$ cat src/rtl/spi_frame_writer.sv
// spi_frame_writer: brings RGB565 words from the SPI slave into the clk domain and
// writes them sequentially into a double-buffered frame RAM. It owns the pixel
// address, frame completion, bank swapping and the abort on chip-select release.
module spi_frame_writer #(
  parameter int WIDTH  = 64,
  parameter int HEIGHT = 32,
  parameter int ADDR_W = 11
) (
  input  logic              clk,
  input  logic              reset_n,
  input  logic [15:0]       spi_data,
  input  logic              spi_word_strobe,
  input  logic              spi_cs_n,
  output logic              wr_en,
  output logic [ADDR_W:0]   wr_addr,
  output logic [15:0]       wr_data,
  output logic              display_bank,
  output logic              frame_done,
  output logic              partial_frame
);

  localparam logic [ADDR_W-1:0] LAST_PIX = ADDR_W'(WIDTH * HEIGHT - 1);

  // strobe synchroniser idles low, chip-select synchroniser idles high (deselected)
  logic [1:0]        strb_sync_q;
  logic              strb_hist_q;
  logic [1:0]        cs_sync_q;
  logic              cs_hist_q;

  logic [ADDR_W-1:0] pix_q, pix_d;
  logic              wbank_q, wbank_d;
  logic              dbank_q, dbank_d;
  logic              wr_en_q, wr_en_d;
  logic [ADDR_W:0]   wr_addr_q, wr_addr_d;
  logic [15:0]       wr_data_q, wr_data_d;
  logic              frame_done_q, frame_done_d;
  logic              partial_q, partial_d;

  logic              word_ev;
  logic              rel_ev;

  assign word_ev = strb_sync_q[1] & ~strb_hist_q;
  assign rel_ev  = cs_sync_q[1] & ~cs_hist_q;

  // Synchronise the asynchronous strobe and chip select and keep one cycle of history for edge detection
  always_ff @(posedge clk or negedge reset_n) begin
    if (!reset_n) begin
      strb_sync_q <= 2'b00;
      strb_hist_q <= 1'b0;
      cs_sync_q   <= 2'b11;
      cs_hist_q   <= 1'b1;
    end else begin
      strb_sync_q <= {strb_sync_q[0], spi_word_strobe};
      strb_hist_q <= strb_sync_q[1];
      cs_sync_q   <= {cs_sync_q[0], spi_cs_n};
      cs_hist_q   <= cs_sync_q[1];
    end
  end

  // Next-state: write the word first, then let a release abort whatever partial frame remains
  always_comb begin
    pix_d        = pix_q;
    wbank_d      = wbank_q;
    dbank_d      = dbank_q;
    wr_en_d      = 1'b0;
    wr_addr_d    = wr_addr_q;
    wr_data_d    = wr_data_q;
    frame_done_d = 1'b0;
    partial_d    = 1'b0;
    if (word_ev) begin
      wr_en_d   = 1'b1;
      wr_addr_d = {wbank_q, pix_q};
      wr_data_d = spi_data;
      if (pix_q == LAST_PIX) begin
        pix_d        = '0;
        wbank_d      = ~wbank_q;
        dbank_d      = ~dbank_q;
        frame_done_d = 1'b1;
      end else begin
        pix_d = pix_q + ADDR_W'(1);
      end
    end
    // a frame completed by a same-cycle word leaves pix at 0, so no abort is reported
    if (rel_ev && (pix_d != '0)) begin
      pix_d     = '0;
      partial_d = 1'b1;
    end
  end

  // Register write state and all outputs
  always_ff @(posedge clk or negedge reset_n) begin
    if (!reset_n) begin
      pix_q        <= '0;
      wbank_q      <= 1'b0;
      dbank_q      <= 1'b1;
      wr_en_q      <= 1'b0;
      wr_addr_q    <= '0;
      wr_data_q    <= '0;
      frame_done_q <= 1'b0;
      partial_q    <= 1'b0;
    end else begin
      pix_q        <= pix_d;
      wbank_q      <= wbank_d;
      dbank_q      <= dbank_d;
      wr_en_q      <= wr_en_d;
      wr_addr_q    <= wr_addr_d;
      wr_data_q    <= wr_data_d;
      frame_done_q <= frame_done_d;
      partial_q    <= partial_d;
    end
  end

  assign wr_en         = wr_en_q;
  assign wr_addr       = wr_addr_q;
  assign wr_data       = wr_data_q;
  assign display_bank  = dbank_q;
  assign frame_done    = frame_done_q;
  assign partial_frame = partial_q;

endmodule

$ cat config.mk
export PLATFORM = asap7
export DESIGN_NAME = spi_frame_writer
export DESIGN_NICKNAME = d
export VERILOG_FILES = /design/src/rtl/spi_frame_writer.sv
export SDC_FILE = /design/constraint.sdc
export NUM_CORES = 1
export LEC_CHECK = 0
export ABC_AREA = 1
export BUFFER_PORTS_ARGS = -buffer_cell BUFx4_ASAP7_75t_R
export CAP_MARGIN = 10
export CORE_MARGIN = 2
export CORE_UTILIZATION = 45
export CORNER = WC
export DETAILED_ROUTE_END_ITERATION = 8
export PLACE_DENSITY = 0.8
export SKIP_CTS_REPAIR_TIMING = 1
export SYNTH_ARGS = -nofsm -noshare
export SYNTH_HDL_FRONTEND = slang
export SYNTH_SLANG_ARGS = --single-unit
$ cat constraint.sdc
# times in ps, capacitances in fF
create_clock -name clk -period 1180 [get_ports clk]
set_input_delay 177 -clock clk [delete_from_list [all_inputs] [get_ports clk]]
set_output_delay 177 -clock clk [all_outputs]
set_load 5 [all_outputs]
### Word-level counts from Yosys, hierarchy flattened

Index checks and enable logic that the tools add are counted.

* flip-flop bits (word level): 50
* bits in latches: 0
* bits in writable memories: 0
* bits in read-only memories: 0
* input bits: 20
* output and inout port bits: 32
* memories: 0

* add/sub/neg operators: 1
* $mul: 0
* div/mod/pow operators: 0
* $lt $le $gt $ge: 0
* eq/ne operators: 1
* shifts and indexed selects: 0
* multiplexer cells: 7
* bitwise gates (word level): 6
* reduce and logical (&&, ||, !) cells: 3

Operators by type and width (number)
* $mux 11: 3
* $add 11x1->11 const B: 1
* $eq 11x11->1 const B: 1
* $reduce_bool 11->1: 1
* $mux 1: 4
* $not 1->1: 4
* $and 1x1->1: 2
* $reduce_and 2->1: 1
* $logic_and 1x1->1: 1

### Longest topological paths before layout

Gate-level depths: netlist of the first run.

* word-level depth: 6
* gate-level depth with buffers: 11

### Least setup slack after synthesis of the first run

No wires, ideal clock.

* path kind: register -> register
* start point: reg pix_q[1]
* end point: reg partial_q (netlist: partial_frame)
* setup time: 34.3 ps
* arrival time: 410.9 ps
* data required time: 1145.7 ps
* slack: 734.8 ps
* cell stages (with the launch flop): 10
* path buffers: 0
* cell sequence: DFFASRHQNx1 > NOR2x2 > AND2x2 > NAND2x1 > OAI21x1 > NAND2x2 > NAND2x2 > NOR3x1 > NAND2x2 > AND2x4

* longest elaborated chain between the ends: 6
* elaborated cells on any way between the ends: 7

Ends and longest elaborated chain
* from (decl): line 30 `logic [ADDR_W-1:0] pix_q, pix_d;`
* from (signal assigned): line 102 `pix_q <= pix_d;`
* $add 11x1->11 / $eq 11x11->1 (equally long branches): line 80, 74
* $mux 11: line 74 `if (pix_q == LAST_PIX) begin`
* $mux 11 *: line 70 `if (word_ev) begin`
* $reduce_bool 11->1 *: line 84 `if (rel_ev && (pix_d != '0)) begin`
* $logic_and 1x1->1 *: line 84
* $mux 1 *: line 84
* via partial_d: line 37 `logic partial_q, partial_d;`
* to (signal assigned): line 109 `partial_q <= partial_d;`
* to (decl): line 37

Mark *: on every way through the listed nets, which the timed path passes. The rest lies on a longest branch.
A chain may end at the register's enable or synchronous reset.

### Final worst setup path of the first run

* start point: reg strb_hist_q
* end point: reg partial_q (netlist: partial_frame)

* longest elaborated chain between the ends: 6

Ends and longest elaborated chain
* from (decl): line 26 `logic strb_hist_q;`
* from (signal assigned): line 54 `strb_hist_q <= strb_sync_q[1];`
* $not 1->1: line 42 `assign word_ev = strb_sync_q[1] & ~strb_hist_q;`
* $and 1x1->1: line 42
* $mux 11: line 70
* $reduce_bool 11->1: line 84
* $logic_and 1x1->1: line 84
* $mux 1: line 84
* via partial_d: line 37

The timed path passes the listed nets, and every way through them passes these cells.

==> results of run 1 <==
[routing by layer]
| metal | global-route usage (%) | vias to the layer above |
|---|---|---|
| M7 | 0 | - |
| M6 | 0 | 0 |
| M5 | 2.15 | 4 |
| M4 | 1.52 | 50 |
| M3 | 9.71 | 96 |
| M2 | 8.73 | 1130 |
| M1 | - | 822 |
[cell usage after synthesis (2+ instances only)]
master        n  area, sq um
NAND2x2       7         1.02
OA21x2        2        0.204
NOR3x1        3        0.481
AOI21x1       8        0.933
NAND3x1       2        0.321
NOR2x2        3        0.437
INVx2         2        0.117
AND2x2        2        0.175
INVx1        45         1.97
DFFASRHQNx1  50         19.0
OR2x2         3        0.262
AO21x1       27         2.36
NOR2x1       34         2.97
BUFx2         5        0.365
XOR2x2        5        0.802
OAI21x1      10         1.17
NAND2x1       7        0.612
XNOR2x2       2        0.321
[through the flow]
stage                     hold slack, ps  cells  area (sq um)
after floorplan                     67.2    272          36.7
final                               65.6    389          44.1
after detailed placement            68.7    381          43.3
after global placement              67.8    381          43.3
after CTS                           66.4    389          44.1
after global routing                70.8    389          44.1
[registers in the layout (all words and copies together), names as in the netlist]
name and count:
wr_addr 12, frame_done 1, cs_hist_q 1, wr_en 1
strb_sync_q 2, strb_hist_q 1, pix_q 11, cs_sync_q 2
wbank_q 1, partial_frame 1, wr_data 16, display_bank 1
[worst paths after layout]
path / cells past startpoint / slack (ps) / startpoint / end
max: 10 / 563 / strb_hist_q / partial_frame
min: 1 / 66 / cs_sync_q[0] / cs_sync_q[1]
max reg2reg: 10 / 563 / strb_hist_q / partial_frame
min reg2reg: 1 / 66 / cs_sync_q[0] / cs_sync_q[1]
max in group asynchronous: 1 / 971 / reset_n / cs_hist_q
min in group asynchronous: 1 / 119 / reset_n / frame_done
[power breakdown]
part	internal, mW	leakage [nW]	switching [mW]
logic	0.0113	327	0.0160
clock network	0.00931	14.3	0.0119
registers	0.0317	104	0.00356
[cell type report]
type	count	area, sq um	area share (%)
flip-flops and latches	50	19.0	43.0
inverters	48	2.16	4.89
multi-input cells	118	12.8	29.0
clock inverters	1	0.0729	0.165
well taps	62	1.81	4.10
repair buffers	53	5.35	12.1
tie cells	50	2.19	4.96
clock buffers	7	0.773	1.75
[logic make-up after synthesis]
kind of cell | count (synthesis)
other cells | 1
buf+inv | 54
flops | 50
compound gates | 47
xor+xnor | 7
simple gates | 64
==> impl_metrics.yaml, run 1 <==
yosys:
  synth_xor_area_share_pct: 3.25
  synth_area_sq_um: 34.6
  ys_async_sr_fraction_pct: 100
  yosysSeqAreaShare_pct: 54.8
  ys_ff_latch: 50
  synth_comb_area_leader: "simple AND/OR/NAND/NOR gates"
  synth_cell_types: 24
  yosysWarnings: 1
  synth_top_flop_cell: "DFFASRHQNx1"
  synth_compound_area_share_pct: 13.5
  synthSimpleGateAreaFrac_pct: 20.3
  syn_area_per_cell_sq_um: 0.155
  synthAdderAreaFrac_pct: 0
  syn_inst: 223
grt:
  grt_pass1_wl_um: 967
  track_usage_pct: 4.54
  grt_max_degree: 51
  grt_pass1_vias: 2058
  overflow: 0
critical_path:
  slowest_delay_ps: 127
  cp_top_family: "simple AND/OR/NAND/NOR gates"
  critPathRequiredTime_ps: 1238
  end_kind: "register"
  critPathKind: "reg -> reg"
  critPathMaxFanout: 28
  cp.arrival_ps: 676
  crit_buf_inv: 2
  startpoint_type: "register"
  crit_chain: "INVx3 > NOR2x2 > BUFx2 > NAND2x1 > OR2x2 > NAND2x1 > NAND3x1 > NOR3x1 > NAND2x2 > AND2x4"
  slowest_stage: "DFFASRHQNx1"
  cpMostUsedCell: "NAND2x1"
clocking:
  clk_latency_ps: 84
  tritoncts: "done"
  cts.htree.levels: 2
  ctsRootBufferMaster: "BUFx2"
  cts_buffer_depth: 2
  cts_buffers: 5
  clk_pin_slew_worst_paths_ps: 66
  clock_sinks: 50
layout:
  mostFrequentLayoutCell: "BUFx4"
  final_util_pct: 60.6
  areaGrowthSynthToFinish_pct: 27.5
  drive_gt1_share_pct: 27.8
  diodes: 0
  final_net_count: 346
  fillers: 388
  mostFrequentLayoutCells: "51 x BUFx4, 50 x DFFASRHQNx1, 50 x TIEHIx1"
routing:
  vias_per_cell: 5.40
  routed_wl_um: 578
  vias: 2102
  dr.first_iter.drc_count: 51
  wl_m4_um: 36
  detailedRoute.firstPassIterationCount: 4
  ant_nets: 0
  m2Wirelength_um: 201
  drc: 0
  m3_length_um: 291
  routedWlPerCell_um: 1.49
timing:
  fin_tns_setup_ps: 0
  timing.final.ws_setup_ps: 563
  fin_worst_skew_ps: 9.40
  tightestPinTransition_ps: 207
  rsz0062_at_grt: "no"
  setup_viol_count_final: 0
  relSlewSlack_pct: 35.4
  hold_viol: 0
  period_share_pct: 52.3
  final_max_slew_viol_count: 0
  fmax_mhz: 1620
  period_needed_ps: 617
placed_design:
  dp_slack_ps: 573
  gp_congestion: 0.529
  hpwl_um: 468
  numPortBuffers: 51
power_and_ir_drop:
  finalPower_mw: 0.0843
  leakage_nw: 446
  p_per_area_nw_per_um2: 1910
  peakVddDrop_mv: 0.642
floorplan:
  fp.coreArea_sq_um: 72.8
  die_w_um: 12.8
  io_pins: 52
  die_h_um: 12.8
  die_area_sq_um: 163
  rows: 31
  start_util_pct: 47.5
outcome:
  status: "completed"
job:
  maxCapViolCount: 0
min_path:
  holdCritPathClass: "reg -> reg"
No activity file was read; power rests on OpenSTA's default activity.
==> run 2: changes to the inputs <==
- ABC_AREA: 1 -> 0
- PLACE_DENSITY: 0.8 -> 0.83
- clock period: 1180 -> 553 ps (I/O delays scaled with it)
==> run 2 against run 1 <==
Against the previous run:
- worst hold slack worse by 41 ps
- register-to-register slack worse by 480 ps
- power is 87% higher
- sequential power is 110% higher
- final cell count is 4.9% lower
- non-clock buffer count grew 5
- clock-buffer cell count unchanged
- synthesized cell count decreased by 8.5%
==> impl_metrics.yaml, run 2 <==
outcome:
  status: "completed"
clocking:
  cts_buffer_depth: 2
  clk_pin_slew_worst_paths_ps: 71
  tritoncts: "done"
  cts_buffers: 5
  clk_latency_ps: 85
  cts.htree.levels: 2
  ctsRootBufferMaster: "BUFx2"
  clock_sinks: 50
power_and_ir_drop:
  peakVddDrop_mv: 1.06
  seqPwrFrac_pct: 46.8
  p_per_area_nw_per_um2: 3810
  p_int_mw: 0.103
  finalPower_mw: 0.158
  switching_power_mw: 0.0549
  power_frac_clock_pct: 22.5
  comb_power_share_pct: 30.7
  sw_frac_of_total_pct: 34.8
  leakage_nw: 390
routing:
  ant_nets: 0
  routedWlPerCell_um: 1.57
  vias_per_cell: 5.58
  drc: 0
  routed_wl_um: 580
  detailedRoute.firstPassIterationCount: 4
  dr.first_iter.drc_count: 38
  vias: 2064
yosys:
  syn_inst: 204
  yosysMostFrequentCell: "DFFASRHQNx1"
  synth_top_area_cell: "DFFASRHQNx1"
  synth_cell_types: 27
  yosysSeqAreaShare_pct: 59.3
  syn_area_per_cell_sq_um: 0.157
  synth_area_sq_um: 32.0
  synth_top_area_share_pct: 59.3
  ys_async_sr_fraction_pct: 100
  netlist_top_cells_count: "50 x DFFASRHQNx1, 40 x INVx1, 20 x AND3x1, 18 x OA21x2, 15 x AO21x1"
  synthTopCellsByArea: "DFFASRHQNx1 59%, OA21x2 5.7%, AND3x1 5.5%"
  yosysWarnings: 1
  ys_ff_latch: 50
  synth_top_flop_cell: "DFFASRHQNx1"
placed_design:
  placed_area_sq_um: 40.7
  numPortBuffers: 51
  placed_cells: 360
  gp_congestion: 0.547
  hpwl_um: 450
  dp_slack_ps: 93.2
grt:
  gr-usage-m3_pct: 9.39
  grt_pass1_vias: 1942
  grt_max_degree: 51
  globalRoutem2Util_pct: 9.86
  track_usage_pct: 4.74
  overflow: 0
  grt_use_m4_pct: 1.83
  gr-max-usage-layer: "M2"
  grt_pass1_wl_um: 942
timing:
  timing.final.ws_setup_ps: 78.7
  hold_viol: 0
  tightestPinTransition_ps: 180
  setup_viol_count_final: 0
  relSlewSlack_pct: 43.9
  fmax_mhz: 2110
  period_needed_ps: 474
  period_share_pct: 85.8
  fin_worst_skew_ps: 11.0
  whs_ps: 25.0
  rsz0062_at_grt: "no"
  final_max_slew_viol_count: 0
  fin_tns_setup_ps: 0
critical_path:
  startpoint_type: "register"
  end_kind: "register"
  critPathKind: "reg -> reg"
  critPathMaxFanout: 10
  cp.arrival_ps: 529
  critPathRequiredTime_ps: 607
layout:
  mostFrequentLayoutCell: "BUFx4"
  areaGrowthSynthToFinish_pct: 29.4
  seq_area_sq_um: 19.0
  largest_reg_flops: 16
  design_area_sq_um: 41.4
  fillers: 373
  stdcell_count: 370
  multiInputGateArea_sq_um: 10.4
  mostFrequentLayoutCells: "51 x BUFx4, 50 x DFFASRHQNx1, 50 x TIEHIx1"
  drive_gt1_share_pct: 31.6
  diodes: 0
  final_net_count: 329
  final_util_pct: 61.1
floorplan:
  io_pins: 52
  die_w_um: 12.4
  die_h_um: 12.4
  die_area_sq_um: 155
  start_util_pct: 47.2
  fp.coreArea_sq_um: 67.8
  rows: 30
min_path:
  holdCritPathClass: "in -> async"
job:
  maxCapViolCount: 0
-- run 2: changes by cell type in the layout (fill, tap and decap cells not counted), moves of 7 or more --
cell     before  now
AND3x1        0   20
AO21x1       27   15
AOI21x1       8    1
NAND2x1       7   14
NAND2x2       7    0
NOR2x1       34    1
OA21x2        2   18
OAI21x1      10    3
OR3x1         0   10
-- run 2: cells by family (layout without fill, tap and decap cells) --
family                 Yosys count  count (layout)  synth area share [%]
other                            1              50                 0.137
flip-flops                      50              50                  59.3
buffers and inverters           50             107                  8.25
AND/OR/NAND/NOR                 57              57                  16.4
XOR/XNOR                         7               7                  3.60
AO/OA/AOI/OAI                   39              39                  12.4
-- run 2: layer usage --
| layer | vias to the layer above | wire [um] |
|---|---|---|
| M1 | 802 | - |
| M6 | 0 | 0 |
| M7 | - | 0 |
| M3 | 127 | 277 |
| M2 | 1095 | 193 |
| M4 | 40 | 58 |
| M5 | 0 | 50 |
-- run 2: final cells by class --
class | count | area share [%]
clock buffers | 7 | 1.23
multi-input cells | 103 | 25.0
clock inverters | 1 | 0.176
tie cells | 50 | 5.28
well taps | 60 | 4.23
repair buffers | 58 | 13.8
flip-flops and latches | 50 | 45.8
inverters | 41 | 4.44
-- run 2: power groups by stage --
stage / combinational, mW / sequential (mW) / clock (mW)
global placement: 0.0486 / 0.0756 / 0
CTS: 0.0489 / 0.0739 / 0.0359
floorplan: 0.0311 / 0.0754 / 0
finish: 0.0485 / 0.0739 / 0.0355
detailed placement: 0.0488 / 0.0759 / 0
global route: 0.0512 / 0.0743 / 0.0380
-- run 2: path summary, 6_finish.rpt --
path | from | endpoint | slack [ps] | depth (start not counted)
worst max-delay path | pix_q[1] | display_bank | 79 | 4
worst max register to register | pix_q[1] | display_bank | 79 | 4
max in group asynchronous | reset_n | display_bank | 436 | 1
worst min-delay path | reset_n | wr_data[10] | 25 | 1
worst min register to register | cs_sync_q[0] | cs_sync_q[1] | 61 | 1
min in group clk | spi_word_strobe | strb_sync_q[0] | 26 | 2
-- run 2: critical path, cell delays in order, from the launching register on --
cell and delay (ps):
DFFASRHQNx1 133, OR5x1 133, OR3x2 85, OR3x2 69
XNOR2x1 21
==> run 3: changes to the inputs <==
- CORE_MARGIN: 2 -> 1.5
==> run 3 against run 2 <==
Against the previous run:
- utilization up 0.26 points
- via count about the same
- critical path depth up 1
- sequential power about the same
- non-clock buffer count unchanged
- maximum frequency about the same
- power up 3.9%
- clock power up 18%
- first-iteration DRC count down 13%
- worst hold slack worse by 4.8 ps
- largest cell class unchanged
- clock skew down 0.60 ps
- sequential share of layout area down 0.19 points
==> impl_metrics.yaml, run 3 (same netlist as run 2, synthesis figures left out) <==
floorplan:
  fp.coreArea_sq_um: 67.8
  die_h_um: 11.4
  die_w_um: 11.4
  io_pins: 52
  rows: 30
  start_util_pct: 47.2
  die_area_sq_um: 131
layout:
  mostFrequentLayoutCells: "51 x BUFx4, 50 x DFFASRHQNx1, 50 x TIEHIx1"
  largest_reg_flops: 16
  final_net_count: 329
  areaGrowthSynthToFinish_pct: 29.9
  diodes: 0
  final_util_pct: 61.3
  drive_gt1_share_pct: 31.6
  mostFrequentLayoutCell: "BUFx4"
timing:
  hold_viol: 0
  period_needed_ps: 475
  fin_tns_setup_ps: 0
  period_share_pct: 85.8
  rsz0062_at_grt: "no"
  final_max_slew_viol_count: 0
  setup_viol_count_final: 0
  relSlewSlack_pct: 43.9
  fin_worst_skew_ps: 10.4
  fmax_mhz: 2110
  timing.final.ws_setup_ps: 78.3
  tightestPinTransition_ps: 179
  whs_ps: 20.2
routing:
  vias: 2063
  vias_per_cell: 5.58
  dr.first_iter.drc_count: 33
  routed_wl_um: 536
  ant_nets: 0
  routedWlPerCell_um: 1.45
  drc: 0
  detailedRoute.firstPassIterationCount: 2
critical_path:
  ff2ff_setup_slack_ps: 78
  slowest_delay_ps: 134
  crit_chain: "OR3x1 > OR3x1 > OR3x2 > OR3x2 > XOR2x1"
  reg2reg_to: "wbank_q"
  rr_worst_depth: 5
  startpoint_type: "register"
  crit_buf_inv: 0
  critPathRequiredTime_ps: 609
  critPathKind: "reg -> reg"
  critPathMaxFanout: 5
  slowest_stage: "DFFASRHQNx1"
  cp.arrival_ps: 531
  reg2reg_from: "pix_q[4]"
  cp_top_family: "simple AND/OR/NAND/NOR gates"
  end_kind: "register"
placed_design:
  numPortBuffers: 51
  gp_congestion: 0.524
  dp_slack_ps: 94.4
  hpwl_um: 409
outcome:
  status: "completed"
grt:
  track_usage_pct: 5.18
  grt_pass1_wl_um: 909
  grt_pass1_vias: 1902
  grt_max_degree: 51
  overflow: 0
min_path:
  holdPathStages: 2
  holdCritPathClass: "in -> reg"
  whs_endpoint: "strb_sync_q[0]"
  hp-start: "spi_word_strobe"
clocking:
  cts.htree.levels: 2
  clock_sinks: 50
  ctsRootBufferMaster: "BUFx2"
  cts_buffer_depth: 2
  cts_buffers: 5
  clk_latency_ps: 86
  clk_pin_slew_worst_paths_ps: 72
  tritoncts: "done"
power_and_ir_drop:
  p_per_area_nw_per_um2: 3950
  peakVddDrop_mv: 1.42
  leakage_nw: 395
job:
  maxCapViolCount: 0
## run 3: cell types whose count changed in the layout (fill, tap and decap cells not counted)
| cell | previous run | this run |
|---|---|---|
| INVx5 | 0 | 1 |
| BUFx2 | 13 | 11 |
| BUFx10 | 0 | 1 |
| INVx4 | 1 | 2 |
| INVx3 | 1 | 0 |
## run 3: worst max path at each step
| stage | from | end | slack [ps] | depth (start not counted) |
|---|---|---|---|---|
| 6_report | pix_q[4] | wbank_q | 78 | 5 |
| 5_1_grt | strb_hist_q | display_bank | 67 | 5 |
| 4_1_cts | pix_q[4] | wbank_q | 79 | 5 |
| 3_5_place_dp | pix_q[4] | wbank_q | 94 | 5 |
| 3_3_place_gp | pix_q[4] | display_bank | 101 | 5 |
| 2_1_floorplan | pix_q[3] | display_bank | 102 | 5 |
## run 3: per-stage QoR
step | area, sq um | total power [mW] | instances
floorplan | 34.1 | 0.107 | 253
global placement | 40.7 | 0.124 | 360
detailed placement | 40.7 | 0.124 | 360
CTS | 41.4 | 0.165 | 368
global route | 41.6 | 0.170 | 370
finish | 41.6 | 0.164 | 370
## run 3: layer usage
layer	routed length, um	GRT usage (%)	vias to the layer above
M5	42	2.71	0
M3	254	9.67	130
M2	190	11.2	1089
M6	0	0	0
M7	0	0	-
M1	-	-	803
M4	48	2.00	41
## run 3: layout make-up
cell class / count / area, sq um
clock buffer: 6 / 0.569
clock inverter: 2 / 0.190
fill: 347 / 26.2
inverter: 41 / 1.84
multi-input combinational: 103 / 10.4
sequential: 50 / 19.0
tap: 60 / 1.75
tie: 50 / 2.19
timing repair buffer: 58 / 5.73
## run 3: where the power goes
part           internal (mW)  leakage [nW]  switching (mW)
sequential            0.0705           112         0.00324
combinational         0.0213           271          0.0267
clock                 0.0152          12.1          0.0267
total                  0.107           395          0.0566
